--- config.mk ---
export PLATFORM = ihp-sg13g2
export DESIGN_NAME = ba_register_file
export DESIGN_NICKNAME = d
export VERILOG_FILES = /design/src/rtl/ba_register_file_pkg.sv /design/src/rtl/ba_read_port.sv /design/src/rtl/ba_register_file.sv
export SDC_FILE = /design/constraint.sdc
export NUM_CORES = 1
export LEC_CHECK = 0
export BUFFER_PORTS_ARGS = -buffer_cell sg13g2_buf_2
export CAP_MARGIN = 30
export CORE_ASPECT_RATIO = 0.6
export CORE_UTILIZATION = 30
export CTS_CLUSTER_SIZE = 5
export DETAILED_ROUTE_END_ITERATION = 10
export HOLD_SLACK_MARGIN = 0.03
export PLACE_DENSITY = 0.57
export SYNTH_ARGS = -nofsm -noshare
export SYNTH_HDL_FRONTEND = slang
export SYNTH_SLANG_ARGS = --single-unit
--- constraint.sdc ---
create_clock -name clock -period 12 [get_ports clock]
set_input_delay 1.2 -clock clock [delete_from_list [all_inputs] [get_ports clock]]
set_output_delay 1.2 -clock clock [all_outputs]
set_load 0.01 [all_outputs]
--- src/rtl/ba_register_file_pkg.sv ---
// ---------------------------------------------------------------------------
// ba_register_file_pkg
//   Shared CPU constants used by the general-purpose register file and its
//   read ports: default data width, register count, the matching address
//   width, and the register address / data typedefs.
// ---------------------------------------------------------------------------
package ba_register_file_pkg;

  localparam int REG_DATA_WIDTH = 32;
  localparam int REG_COUNT      = 16;
  localparam int REG_ADDR_WIDTH = $clog2(REG_COUNT);

  typedef logic [REG_ADDR_WIDTH-1:0] reg_addr_t;
  typedef logic [REG_DATA_WIDTH-1:0] reg_data_t;

endpackage

--- src/rtl/ba_read_port.sv ---
// ---------------------------------------------------------------------------
// ba_read_port
//   One combinational read port of the register file.
//   It selects a register and its busy bit, and applies the BAout zero mask
//   to register 0. When REGFILE_BYPASS_EN is defined, the port forwards a
//   same-cycle write to the selected register (write-first).
//
// Optional feature macro: REGFILE_BYPASS_EN
//
// Ports
//   regs      in   storage array from the top module
//   busy      in   registered scoreboard, bit i = register i busy
//   rd_addr   in   register index
//   ba_out    in   BAout qualifier; register 0 reads as zero while set
//   wr_en     in   write port enable (bypass use only)
//   wr_addr   in   write port index (bypass use only)
//   wr_data   in   write port data (bypass use only)
//   rsv_en    in   reserve enable (bypass use only)
//   rsv_addr  in   reserve index (bypass use only)
//   rd_data   out  selected (possibly masked or forwarded) data
//   rd_busy   out  busy bit of the selected register
// ---------------------------------------------------------------------------
module ba_read_port
  import ba_register_file_pkg::*;
#(
  parameter int DATA_WIDTH = REG_DATA_WIDTH,
  parameter int NUM_REGS   = REG_COUNT,
  parameter int ADDR_WIDTH = $clog2(NUM_REGS)
) (
  input  logic [DATA_WIDTH-1:0] regs [NUM_REGS],
  input  logic [NUM_REGS-1:0]   busy,
  input  logic [ADDR_WIDTH-1:0] rd_addr,
  input  logic                  ba_out,
  input  logic                  wr_en,
  input  logic [ADDR_WIDTH-1:0] wr_addr,
  input  logic [DATA_WIDTH-1:0] wr_data,
  input  logic                  rsv_en,
  input  logic [ADDR_WIDTH-1:0] rsv_addr,
  output logic [DATA_WIDTH-1:0] rd_data,
  output logic                  rd_busy
);

  // The zero mask is applied last so that it overrides a forwarded write
  // to register 0.
  always_comb begin
    rd_data = regs[rd_addr];
    rd_busy = busy[rd_addr];
`ifdef REGFILE_BYPASS_EN
    if (wr_en && (wr_addr == rd_addr)) begin
      rd_data = wr_data;
      // A same-cycle reserve of the register being written wins over the
      // release, so the busy bit is only cleared early without one.
      if (!(rsv_en && (rsv_addr == wr_addr))) begin
        rd_busy = 1'b0;
      end
    end
`endif
    if (ba_out && (rd_addr == '0)) begin
      rd_data = '0;
    end
  end

`ifndef REGFILE_BYPASS_EN
  // Without forwarding, the write and reserve inputs have no function here.
  logic unused_bypass;
  assign unused_bypass = ^{wr_en, wr_addr, wr_data, rsv_en, rsv_addr};
`endif

endmodule

--- src/rtl/ba_register_file.sv ---
// ---------------------------------------------------------------------------
// ba_register_file
//   General-purpose register file with one synchronous write port, two
//   combinational read ports (A, B), each with a BAout qualifier, and a
//   per-register busy scoreboard used for RAW hazard detection.
//
// Optional feature macro: REGFILE_BYPASS_EN (write-first forwarding on the
//   read ports; see ba_read_port)
//
// Ports
//   clock      in   rising-edge clock
//   clear      in   asynchronous active-high reset
//   wr_en      in   write enable
//   wr_addr    in   write register index
//   wr_data    in   write data
//   rsv_en     in   reserve enable (mark destination busy)
//   rsv_addr   in   register to reserve
//   rd_addr_a  in   port A index
//   ba_out_a   in   port A BAout qualifier
//   rd_data_a  out  port A data
//   rd_busy_a  out  port A busy bit
//   rd_addr_b  in   port B index
//   ba_out_b   in   port B BAout qualifier
//   rd_data_b  out  port B data
//   rd_busy_b  out  port B busy bit
//   busy_vec   out  full scoreboard
// ---------------------------------------------------------------------------
module ba_register_file
  import ba_register_file_pkg::*;
#(
  parameter int          DATA_WIDTH = REG_DATA_WIDTH,
  parameter int          NUM_REGS   = REG_COUNT,
  parameter int          ADDR_WIDTH = $clog2(NUM_REGS),
  parameter logic [31:0] INIT       = 32'h0
) (
  input  logic                  clock,
  input  logic                  clear,
  input  logic                  wr_en,
  input  logic [ADDR_WIDTH-1:0] wr_addr,
  input  logic [DATA_WIDTH-1:0] wr_data,
  input  logic                  rsv_en,
  input  logic [ADDR_WIDTH-1:0] rsv_addr,
  input  logic [ADDR_WIDTH-1:0] rd_addr_a,
  input  logic                  ba_out_a,
  output logic [DATA_WIDTH-1:0] rd_data_a,
  output logic                  rd_busy_a,
  input  logic [ADDR_WIDTH-1:0] rd_addr_b,
  input  logic                  ba_out_b,
  output logic [DATA_WIDTH-1:0] rd_data_b,
  output logic                  rd_busy_b,
  output logic [NUM_REGS-1:0]   busy_vec
);

  localparam logic [DATA_WIDTH-1:0] INIT_VAL = DATA_WIDTH'(INIT);

  logic [DATA_WIDTH-1:0] regs [NUM_REGS];
  logic [NUM_REGS-1:0]   busy;

  // Register storage. Register 0 is an ordinary register; only the read
  // ports treat it specially under BAout.
  always_ff @(posedge clock or posedge clear) begin
    if (clear) begin
      for (int i = 0; i < NUM_REGS; i++) begin
        regs[i] <= INIT_VAL;
      end
    end else if (wr_en) begin
      regs[wr_addr] <= wr_data;
    end
  end

  // Scoreboard. The reserve assignment comes after the release so that a
  // reserve and a write-back of the same register leave it busy: the new
  // producer replaces the old one.
  always_ff @(posedge clock or posedge clear) begin
    if (clear) begin
      busy <= '0;
    end else begin
      if (wr_en) begin
        busy[wr_addr] <= 1'b0;
      end
      if (rsv_en) begin
        busy[rsv_addr] <= 1'b1;
      end
    end
  end

  assign busy_vec = busy;

  ba_read_port #(
    .DATA_WIDTH (DATA_WIDTH),
    .NUM_REGS   (NUM_REGS),
    .ADDR_WIDTH (ADDR_WIDTH)
  ) u_port_a (
    .regs     (regs),
    .busy     (busy),
    .rd_addr  (rd_addr_a),
    .ba_out   (ba_out_a),
    .wr_en    (wr_en),
    .wr_addr  (wr_addr),
    .wr_data  (wr_data),
    .rsv_en   (rsv_en),
    .rsv_addr (rsv_addr),
    .rd_data  (rd_data_a),
    .rd_busy  (rd_busy_a)
  );

  ba_read_port #(
    .DATA_WIDTH (DATA_WIDTH),
    .NUM_REGS   (NUM_REGS),
    .ADDR_WIDTH (ADDR_WIDTH)
  ) u_port_b (
    .regs     (regs),
    .busy     (busy),
    .rd_addr  (rd_addr_b),
    .ba_out   (ba_out_b),
    .wr_en    (wr_en),
    .wr_addr  (wr_addr),
    .wr_data  (wr_data),
    .rsv_en   (rsv_en),
    .rsv_addr (rsv_addr),
    .rd_data  (rd_data_b),
    .rd_busy  (rd_busy_b)
  );

endmodule

Yosys cells after proc, flatten, opt, wreduce, memory -nomap -nowiden:

Index checks and enable logic that the tools add are counted.

* bits in registers: 528
* bits in latches: 0
* bits in writable memories: 0
* bits in read-only memories: 0
* input port bits: 54
* memories: 0

* add/sub/neg operators: 0
* $mul: 0
* divide/modulo/power cells: 0
* $lt $le $gt $ge: 10
* eq/ne operators: 0
* shift operators: 0
* muxes and demuxes: 21
* bitwise operators: 6
* reduce and logical (&&, ||, !) cells: 7

Operators by type and width (number)
* $bwmux W512: 1
* $bmux W32 S4: 2
* $mux W32: 7
* $demux W32 S4: 1
* $mux W16: 2
* $lt A4 B5 Y1 const B: 4
* $and A16 B16 Y16: 1
* $not A16 Y16: 1
* $or A16 B16 Y16: 1
* $ge A5 B5 Y1 const B: 3
* $not A4 Y5: 3
* $bmux W1 S4: 2
* $demux W1 S4: 2
* $ge A4 B1 Y1 const B: 2
* $logic_not A4 Y1: 2
* $logic_and A1 B1 Y1: 5
* $lt A5 B1 Y1 const B: 1
* $mux W1: 4

Depth between registers and ports, before layout:

Gate-level depths: netlist of the first run.

* word-level depth: 9
* depth in mapped cells: 7

Cells and area by module:

Synthesis of the first run repeated with hierarchy kept, for this count alone.

* cells, all modules: 2442
* area total of the unflattened synthesis: 54380.5 um^2

Modules (own cells, without submodules)
* ba_register_file: instances 1, cells an instance 1240, area each 37715.9 um^2
* ba_read_port: instances 2, cells an instance 601, area each 8332.3 um^2

Worst setup path after synthesis of the first run:

Ideal clock, no wire load.

* kind: input to output
* start: in rd_addr_a[2]
* end: out rd_data_a[21]
* arrival time: 1909 ps
* path slack: 8891 ps
* stages: 6
* cell sequence: buf_4 buf_8 buf_4 mux4_1 a22oi_1 nand2_1

* cells in the longest elaborated chain, start to end: 5
* elaborated cells on any way between the ends: 7

Ends and longest elaborated chain
* start, declared: line ba_register_file.sv:43 `input logic [ADDR_WIDTH-1:0] rd_addr_a,`
* $not A4 Y5 (implied by the code): line ba_read_port.sv:46 `rd_data = regs[rd_addr];`
* $bmux W32 S4: line ba_read_port.sv:46
* $mux W32 (implied by the code) (2 in a row): line ba_read_port.sv:46
* $mux W32 *: line ba_read_port.sv:58 `if (ba_out && (rd_addr == '0)) begin`
* end, declared: line ba_register_file.sv:45 `output logic [DATA_WIDTH-1:0] rd_data_a,`

Every way passes the cells marked *; elsewhere a longest branch is shown, timed or not. The select of a mux whose other input is x is not followed.

Worst setup path in the final report of the first run:

* start: in rd_addr_b[0]
* end: out rd_data_b[30]

* cells in the longest elaborated chain, start to end: 5
* elaborated cells on any way between the ends: 7

Ends and longest elaborated chain
* start, declared: line ba_register_file.sv:47 `input logic [ADDR_WIDTH-1:0] rd_addr_b,`
* $not A4 Y5 (implied by the code): line ba_read_port.sv:46
* $bmux W32 S4: line ba_read_port.sv:46
* $mux W32 (implied by the code) (2 in a row): line ba_read_port.sv:46
* $mux W32 *: line ba_read_port.sv:58
* end, declared: line ba_register_file.sv:49 `output logic [DATA_WIDTH-1:0] rd_data_b,`

Marks and branches as above.

==> metrics.csv, run 1 <==
metric;value;unit
outcome;complete, but fails checks;
failing checks;max-fanout violations;
Metal4 Wirelength;1.93;mm
cells after synthesis;1843;
vias in the first global route;19427;
# diodes;0;
initial DRC count;899;
CTS root buffer;buf_16;
Final Hold Fails;0;
Main synth FF type;dfrbpq_1;
crit-path leading delay family;buffers and inverters;
Max Buffers Root-to-Sink;3;
slowest stage cell, crit path;buf_1;
Worst VDD drop;0.00327;V
Syn Area/Cell;28.2;sq um
share of layout cells above drive strength 1;12.9;%
Metal2 wire length;58.7;mm
Synth top cells by count;dfrbpq_1 (528), mux2_1 (512), mux4_1 (264);
Post-Syn Area;52100;sq um
max-fanout violation count;1;
Vias;17661;
Synth top area share;49.7;%
antenna violations before repair;1;
GP Congestion;0.471;
CTS tree;built;
RSZ-0062 raised after global routing;no;
Unique masters post-synth;26;
count of buffer and inverter cells on the critical path;8;
Hold WC Path Type;flip-flop to flip-flop;
Filler cells;10292;
FF-to-FF path depth;2;
Critical Path Source Type;input port;
clk sink count;528;
CORE AREA;171000;sq um
remaining antenna violation count;0;
gr ovfl total;0;
WHS;0.326;ns
Die Wd;573;um
Area Growth Syn to Fin;10.8;%
synth warn;1;
FF+latch area;25900;sq um
CP endpoint kind;output pin;
height of the die;358;um
Tot GR Track Use;7.83;%
Slew Limit Headroom;58.0;%
post-CTS setup buffer count;0;
final count of pins violating max slew;0;
Final Skew;0;ns
cell mode on critical path;buf_1;
Starting Density;30.5;%
count leader, synth;dfrbpq_1;
clock-pin slew of the registers on the worst-case setup and hold paths;0.02;ns
cell taking the most area after synthesis;dfrbpq_1;
Critical Path AT;3.90;ns
CP Cell Sequence;buf_2, buf_1, buf_1, buf_1, buf_1, buf_1, buf_1, mux4_1, a22oi_1, nand2_1, buf_2;
hold depth;1;
P per Cell Area;106;nW/um^2
register area share after synthesis;49.7;%
first-pass GRT wire length;179;mm
final wirelength;126;mm
final setup violation count;0;
fin util;33.8;%
final setup TNS;0;ns
Tmin final;5.10;ns
DRC;0;
CTS resizes;0;
CTS Hold Bufs;0;
Rows;84;
Crit Path Class;input port to output pin;
H-tree depth;4;
Port-buffer cells;135;
fin crit share;42.5;%
worst slew pin tran;1.05;ns
Crit. path cell count;11;
Worst path max stage delay;0.36;ns
Crit Path Max Fanout;8;
post-synthesis register bit count;528;
cts bufs inserted;123;
Top Ports;136;
post-DR wirelength/cell;57.4;um
leakage power;7540;nW
Net count, final;2252;
largest net degree at the start of global routing;17;
WL Metal3;65.7;mm
die footprint;205000;sq um
Initial DRT Pass Iterations;5;
Post-Syn Nets;1897;
top post-synthesis cells by area;dfrbpq_1 (50%), mux4_1 (19%), mux2_1 (18%);
Max Cap Viol;0;
vias per cell;8.02;
detailed placement HPWL;93.9;mm
fmax;196;MHz
Multi-input gate area;22300;sq um
Reg2Reg Setup Slack;11.49;ns
# Taps;0;
Skew-Pair Late Insertion Delay;0.35;ns
Worst EP required;10.80;ns
==> worst reg2reg max path, stage by stage (launching register included) <==
cell      delay, ns
dfrbpq_1       0.24
o21ai_1        0.09
o21ai_1        0.05
==> sequential cells by signal, indices dropped and copies added, names as in the netlist <==
name	count
regs	512
busy_vec	16
==> cell families (layout without fill, tap and decap cells) <==
logic type | Yosys count | in the layout | share of synthesized area (%)
DFF | 528 | 528 | 49.7
buffers and inverters | 243 | 603 | 7.54
AOI/OAI and AO/OA | 161 | 161 | 3.23
and+or+nand+nor | 135 | 135 | 2.36
muxes | 776 | 776 | 37.2
==> metal layers <==
metal | vias up | part of all wire (%) | track usage [%]
Metal1 | 8501 | - | -
Metal2 | 8891 | 46 | 16.4
Metal3 | 261 | 52 | 14.8
Metal4 | 8 | 1.5 | 0.0931
Metal5 | - | 0.054 | 0
==> cell usage in the layout (no fill, tap or decap) <==
cell / instances
a21oi_1: 10
a221oi_1: 1
a22oi_1: 122
and2_1: 4
buf_1: 334
buf_16: 129
buf_2: 135
dfrbpq_1: 528
inv_1: 3
inv_2: 2
mux2_1: 512
mux4_1: 264
nand2_1: 61
nand2_2: 2
nand2b_1: 21
nand3_1: 2
nand3b_1: 1
nor2_1: 5
nor2_2: 4
nor2b_1: 19
nor3_2: 10
nor4_2: 3
o21ai_1: 28
or2_1: 3
==> power by group <==
part           internal (W)  total, W  switching (W)
logic              0.000465  0.000757       0.000292
clock network       0.00155   0.00223       0.000670
registers           0.00290   0.00313       0.000227
total               0.00492   0.00612        0.00119
==> path summary, 6_finish.rpt <==
path,to,from
setup / recovery,rd_data_b[30],rd_addr_b[0]
min in group asynchronous,regs[71]$_DFFE_PP0P_,clear
hold / removal,regs[168]$_DFFE_PP0P_,regs[168]$_DFFE_PP0P_
max in group asynchronous,regs[90]$_DFFE_PP0P_,clear
hold reg to reg,regs[168]$_DFFE_PP0P_,regs[168]$_DFFE_PP0P_
setup reg to reg,busy_vec[15]$_DFF_PP0_,busy_vec[15]$_DFF_PP0_
==> metrics by stage <==
step                      std cells  worst slack (ns)  cell area (sq um)  power (W)
after floorplan                1843              1.73              52100    0.00372
after global placement         2073              6.91              51800    0.00387
after detailed placement       2073              6.85              51800    0.00389
after CTS                      2203              6.84              57700    0.00611
after global routing           2203              6.72              57700    0.00628
final                          2203              6.90              57700    0.00612
==> final cells by class <==
| type | count | share of cell area (%) |
|---|---|---|
| inverter | 4 | 0.0409 |
| sequential | 528 | 44.9 |
| timing repair buffer | 469 | 6.33 |
| multi-input combinational | 1072 | 38.6 |
| clock buffer | 129 | 10.1 |
| clock inverter | 1 | 0.0126 |
Power figures use the tool's default switching activity.
==> run 2: changes to the inputs <==
PLACE_DENSITY = 0.59   (was 0.57)
clock period = 4.2 ns   (was 12 ns; I/O delays follow)
==> metrics.csv, run 2 (synthesis results as in run 1) <==
metric;value;unit;change
outcome;complete, but fails checks;;
failing checks;max-fanout violations;;
Largest Register;regs;;
final setup violation count;0;;unchanged
clk sink count;528;;unchanged
H-tree depth;4;;unchanged
Vias;17683;;+0.12%
FF-to-FF path depth;2;;unchanged
Port-buffer cells;135;;unchanged
# Taps;0;;unchanged
FF+latch area;25900;sq um;unchanged
Non-Filler Instances;2228;;+1.1%
CTS Hold Bufs;0;;unchanged
Slew Limit Headroom;57.1;%;-0.86 points
commonest non-fill, non-tap cell in the layout;dfrbpq_1;;
height of the die;358;um;unchanged
final count of pins violating max slew;0;;unchanged
worst slew pin tran;1.07;ns;+0.0217 ns
Hold WC Path Type;input port to flip-flop;;
leakage power;7520;nW;-0.18%
# diodes;0;;unchanged
CORE AREA;171000;sq um;unchanged
P per Cell Area;302;nW/um^2;+180%
antenna violations before repair;0;;-1
post-CTS setup buffer count;0;;unchanged
commonest cells after routing, fill and taps aside;dfrbpq_1 (528), mux2_1 (512), buf_1 (338), mux4_1 (264), buf_2 (151);;
CP endpoint kind;output pin;;
Critical path origin;rd_addr_b[0];;
fmax;341;MHz;
largest net degree at the start of global routing;17;;unchanged
Max Cap Viol;0;;unchanged
dpl cells;2098;;+1.2%
Initial DRT Pass Iterations;5;;unchanged
Final Hold Fails;0;;unchanged
reg2reg end;busy_vec[2]$_DFF_PP0_;;
die footprint;205000;sq um;unchanged
Top Ports;136;;unchanged
vias per cell;7.94;;-1.0%
CTS tree;built;;
Final Skew;0;ns;unchanged
Critical Path Source Type;input port;;
Filler cells;10259;;-0.32%
detailed placement HPWL;96.0;mm;+2.3%
final wirelength;128;mm;+1.3%
cts bufs inserted;123;;unchanged
clock-pin slew of the registers on the worst-case setup and hold paths;0.02;ns;about the same
RSZ-0062 raised after global routing;no;;
Crit Path Max Fanout;8;;unchanged
CTS resizes;0;;unchanged
Starting Density;30.5;%;unchanged
Net count, final;2277;;+1.1%
max-fanout violation count;1;;unchanged
WHS;0.267;ns;-0.0587 ns
Max Buffers Root-to-Sink;3;;unchanged
critical path endpoint;rd_data_b[26];;
gr ovfl total;0;;unchanged
Crit Path Class;input port to output pin;;
remaining antenna violation count;0;;unchanged
Area Growth Syn to Fin;11.3;%;
max reg flops;512;;unchanged
post-DR wirelength/cell;57.5;um;+0.13%
Tot GR Track Use;7.93;%;+0.10 points
r2r startpoint;busy_vec[2]$_DFF_PP0_;;
Multi-input gate area;22300;sq um;unchanged
share of layout cells above drive strength 1;13.8;%;+0.84 points
Rows;84;;unchanged
Worst EP required;3.78;ns;-7.02 ns
Worst VDD drop;0.00444;V;+36%
Skew-Pair Late Insertion Delay;0.35;ns;about the same
initial DRC count;921;;+2.4%
fin crit share;69.8;%;
fin util;34.0;%;+0.15 points
GP Congestion;0.470;;-0.28%
DRC;0;;unchanged
Die Wd;573;um;unchanged
CTS root buffer;buf_16;;
Critical Path AT;2.51;ns;-1.39 ns
final setup TNS;0;ns;unchanged
vias in the first global route;19589;;+0.83%
first-pass GRT wire length;181;mm;+1.1%
Reg2Reg Setup Slack;3.70;ns;-7.79 ns
Tmin final;2.93;ns;
run 2: changes by cell type in the layout (fill, tap and decap cells not counted), sizes merged:
cell,previous run,this run
buf,598,623
run 2: metrics by stage:
step	power, W	worst slack (ns)	cell area [sq um]
CTS	0.0175	1.29	57900
global placement	0.0111	1.38	52100
global route	0.0179	1.16	57900
floorplan	0.0104	1.31	52100
finish	0.0175	1.27	57900
detailed placement	0.0111	1.30	52100
run 2: per-layer routing:
metal,global-route usage [%],share of wire (%),vias to the layer above,routed length [um]
Metal3,15.1,52,224,66900
Metal5,0,0.0016,-,2
Metal4,0.00202,0.90,2,1150
Metal1,-,-,8557,-
Metal2,16.7,47,8900,60000
run 2: power by group:
| part | internal [W] | total [W] | switching, W |
|---|---|---|---|
| logic | 0.00133 | 0.00219 | 0.000851 |
| clock network | 0.00444 | 0.00636 | 0.00191 |
| registers | 0.00829 | 0.00894 | 0.000648 |
run 2: worst min-delay path by stage:
| stage | slack [ns] | from | cells after the start | to |
|---|---|---|---|---|
| detailed placement | 0.32 | regs[496]$_DFFE_PP0P_ | 1 | regs[496]$_DFFE_PP0P_ |
| CTS | 0.17 | wr_data[7] | 2 | regs[487]$_DFFE_PP0P_ |
| global route | 0.17 | wr_data[28] | 2 | regs[284]$_DFFE_PP0P_ |
| floorplan | 0.31 | regs[510]$_DFFE_PP0P_ | 1 | regs[510]$_DFFE_PP0P_ |
| global placement | 0.32 | busy_vec[3]$_DFF_PP0_ | 2 | busy_vec[3]$_DFF_PP0_ |
| finish | 0.27 | wr_data[28] | 2 | regs[284]$_DFFE_PP0P_ |
run 2: worst max-delay path: stages:
cell	delay [ns]
buf_2	0.09
buf_1	0.25
buf_2	0.28
buf_1	0.36
buf_1	0.43
mux4_1	0.35
a22oi_1	0.12
nand2_1	0.09
buf_2	0.10
run 2: cell type report:
cell class                      instances  area share [%]
Clock buffer                          129            10.1
Clock inverter                          1          0.0125
Inverter                                4          0.0501
Multi-Input combinational cell       1072            38.4
Sequential cell                       528            44.7
Timing Repair Buffer                  494            6.74
==> run 3: changes to the inputs <==
clock period = 2.4 ns   (was 4.2 ns; I/O delays follow)
==> metrics.csv, run 3 (synthesis results as in run 1) <==
metric;value;unit;change
largest net degree at the start of global routing;17;;unchanged
Largest Register;regs;;
post-DR wirelength/cell;56.8;um;-1.1%
Max Cap Viol;0;;unchanged
Slew Limit Headroom;71.8;%;+15 points
Critical Path AT;1.78;ns;-0.73 ns
H-tree depth;4;;unchanged
final wirelength;130;mm;+1.5%
Filler cells;10193;;-0.64%
Skew-Pair Late Insertion Delay;0.35;ns;about the same
CTS root buffer;buf_16;;
Pwr Total;0.0307;W;+75%
height of the die;358;um;unchanged
Final Hold Fails;0;;unchanged
share of layout cells above drive strength 1;18.0;%;+4.2 points
Area Growth Syn to Fin;13.4;%;
Initial DRT Pass Iterations;5;;unchanged
remaining antenna violation count;0;;unchanged
fin crit share;84.2;%;
leakage power;7490;nW;-0.48%
final setup violation count;0;;unchanged
Hold WC Path Type;input port to flip-flop;;
fin util;34.6;%;+0.65 points
FF-to-FF path depth;2;;unchanged
commonest non-fill, non-tap cell in the layout;dfrbpq_1;;
Critical Path Source Type;input port;;
CORE AREA;171000;sq um;unchanged
# diodes;0;;unchanged
Vias;18102;;+2.4%
Top Ports;136;;unchanged
vias per cell;7.92;;-0.27%
final count of pins violating max slew;0;;unchanged
Tot GR Track Use;8.02;%;+0.094 points
worst slew pin tran;0.707;ns;-0.368 ns
antenna violations before repair;0;;unchanged
first-pass GRT wire length;183;mm;+1.2%
# Taps;0;;unchanged
reg2reg end;busy_vec[15]$_DFF_PP0_;;
initial DRC count;921;;unchanged
RSZ-0062 raised after global routing;no;;
P per Cell Area;519;nW/um^2;+72%
DRC;0;;unchanged
clk sink count;528;;unchanged
CP endpoint kind;output pin;;
final setup TNS;0;ns;unchanged
max reg flops;512;;unchanged
fmax;495;MHz;
Starting Density;30.5;%;unchanged
CTS tree;built;;
Reg2Reg Setup Slack;1.89;ns;-1.81 ns
Tmin final;2.02;ns;
Critical path origin;rd_addr_b[2];;
Rows;84;;unchanged
outcome;complete, but fails checks;;
clock-pin slew of the registers on the worst-case setup and hold paths;0.02;ns;about the same
die footprint;205000;sq um;unchanged
failing checks;max-fanout violations;;
GP Congestion;0.478;;+1.7%
vias in the first global route;19798;;+1.1%
commonest cells after routing, fill and taps aside;dfrbpq_1 (528), mux2_1 (512), buf_1 (283), mux4_1 (264), buf_2 (217);;
Max Buffers Root-to-Sink;3;;unchanged
Worst EP required;2.16;ns;-1.62 ns
Die Wd;573;um;unchanged
Port-buffer cells;135;;unchanged
Worst VDD drop;0.00779;V;+75%
r2r startpoint;busy_vec[15]$_DFF_PP0_;;
cts bufs inserted;123;;unchanged
Final Skew;0;ns;unchanged
Net count, final;2336;;+2.6%
critical path endpoint;rd_data_b[9];;
Crit Path Class;input port to output pin;;
max-fanout violation count;1;;unchanged
detailed placement HPWL;98.1;mm;+2.2%
Crit Path Max Fanout;8;;unchanged
gr ovfl total;0;;unchanged
## run 3: cell types whose count changed in the layout (fill, tap and decap cells not counted)
cell           before  now
buf_2             151  217
buf_1             338  283
buf_8               1   21
buf_4               4   23
dlygate4sd3_1       0    9
inv_4               1    0
inv_8               0    1
## run 3: power by group
group / total (W) / internal [W] / switching [W]
registers: 0.0156 / 0.0145 / 0.00113
clock network: 0.0111 / 0.00777 / 0.00336
logic: 0.00389 / 0.00237 / 0.00152
## run 3: critical path, stage by stage
cell     delay [ns]
buf_2          0.19
nor2b_1        0.46
buf_4          0.26
buf_2          0.22
a22oi_1        0.14
nand2_1        0.14
buf_2          0.12
## run 3: what timing repair did
| action | CTS | global route |
|---|---|---|
| hold buffers | 9 | 0 |
| endpoints found under the hold margin | 14 | 0 |
| resized for setup | 0 | 0 |
| setup buffers | 0 | 0 |
## run 3: routing by layer
layer   up-vias  global-route usage (%)  wire length, um  share of wire [%]
Metal3      340                    15.1            67100                 52
Metal2     9087                    17.0            60800                 47
Metal4        0                  0.0829             2080                1.6
Metal5        -                       0                0                  0
Metal1     8675                       -                -                  -
## run 3: final cells by class
class | count | area (sq um) | area share, %
Sequential cell | 528 | 25900 | 43.8
Multi-Input combinational cell | 1072 | 22300 | 37.7
Clock buffer | 129 | 5850 | 9.91
Timing Repair Buffer | 553 | 5000 | 8.47
Inverter | 4 | 36.3 | 0.0615
Clock inverter | 1 | 7.26 | 0.0123
## run 3: worst min-delay path by stage
stage,from,to,cells past startpoint
3_3_place_gp,regs[193]$_DFFE_PP0P_,regs[193]$_DFFE_PP0P_,1
2_1_floorplan,regs[510]$_DFFE_PP0P_,regs[510]$_DFFE_PP0P_,1
5_1_grt,wr_data[19],regs[115]$_DFFE_PP0P_,2
3_5_place_dp,busy_vec[0]$_DFF_PP0_,busy_vec[0]$_DFF_PP0_,2
4_1_cts,wr_data[19],regs[115]$_DFFE_PP0P_,2
6_report,wr_data[19],regs[115]$_DFFE_PP0P_,2
## run 3: per-stage QoR
| stage | instance area, sq um | std cells | hold WS [ns] | setup WS [ns] |
|---|---|---|---|---|
| finish | 59000 | 2287 | 0.0959 | 0.380 |
| global route | 59000 | 2287 | 0.0365 | 0.204 |
| CTS | 59000 | 2287 | 0.0374 | 0.318 |
| detailed placement | 53000 | 2148 | 0.321 | 0.318 |
| global placement | 53000 | 2148 | 0.318 | 0.337 |
| floorplan | 52100 | 1843 | 0.307 | 0.793 |
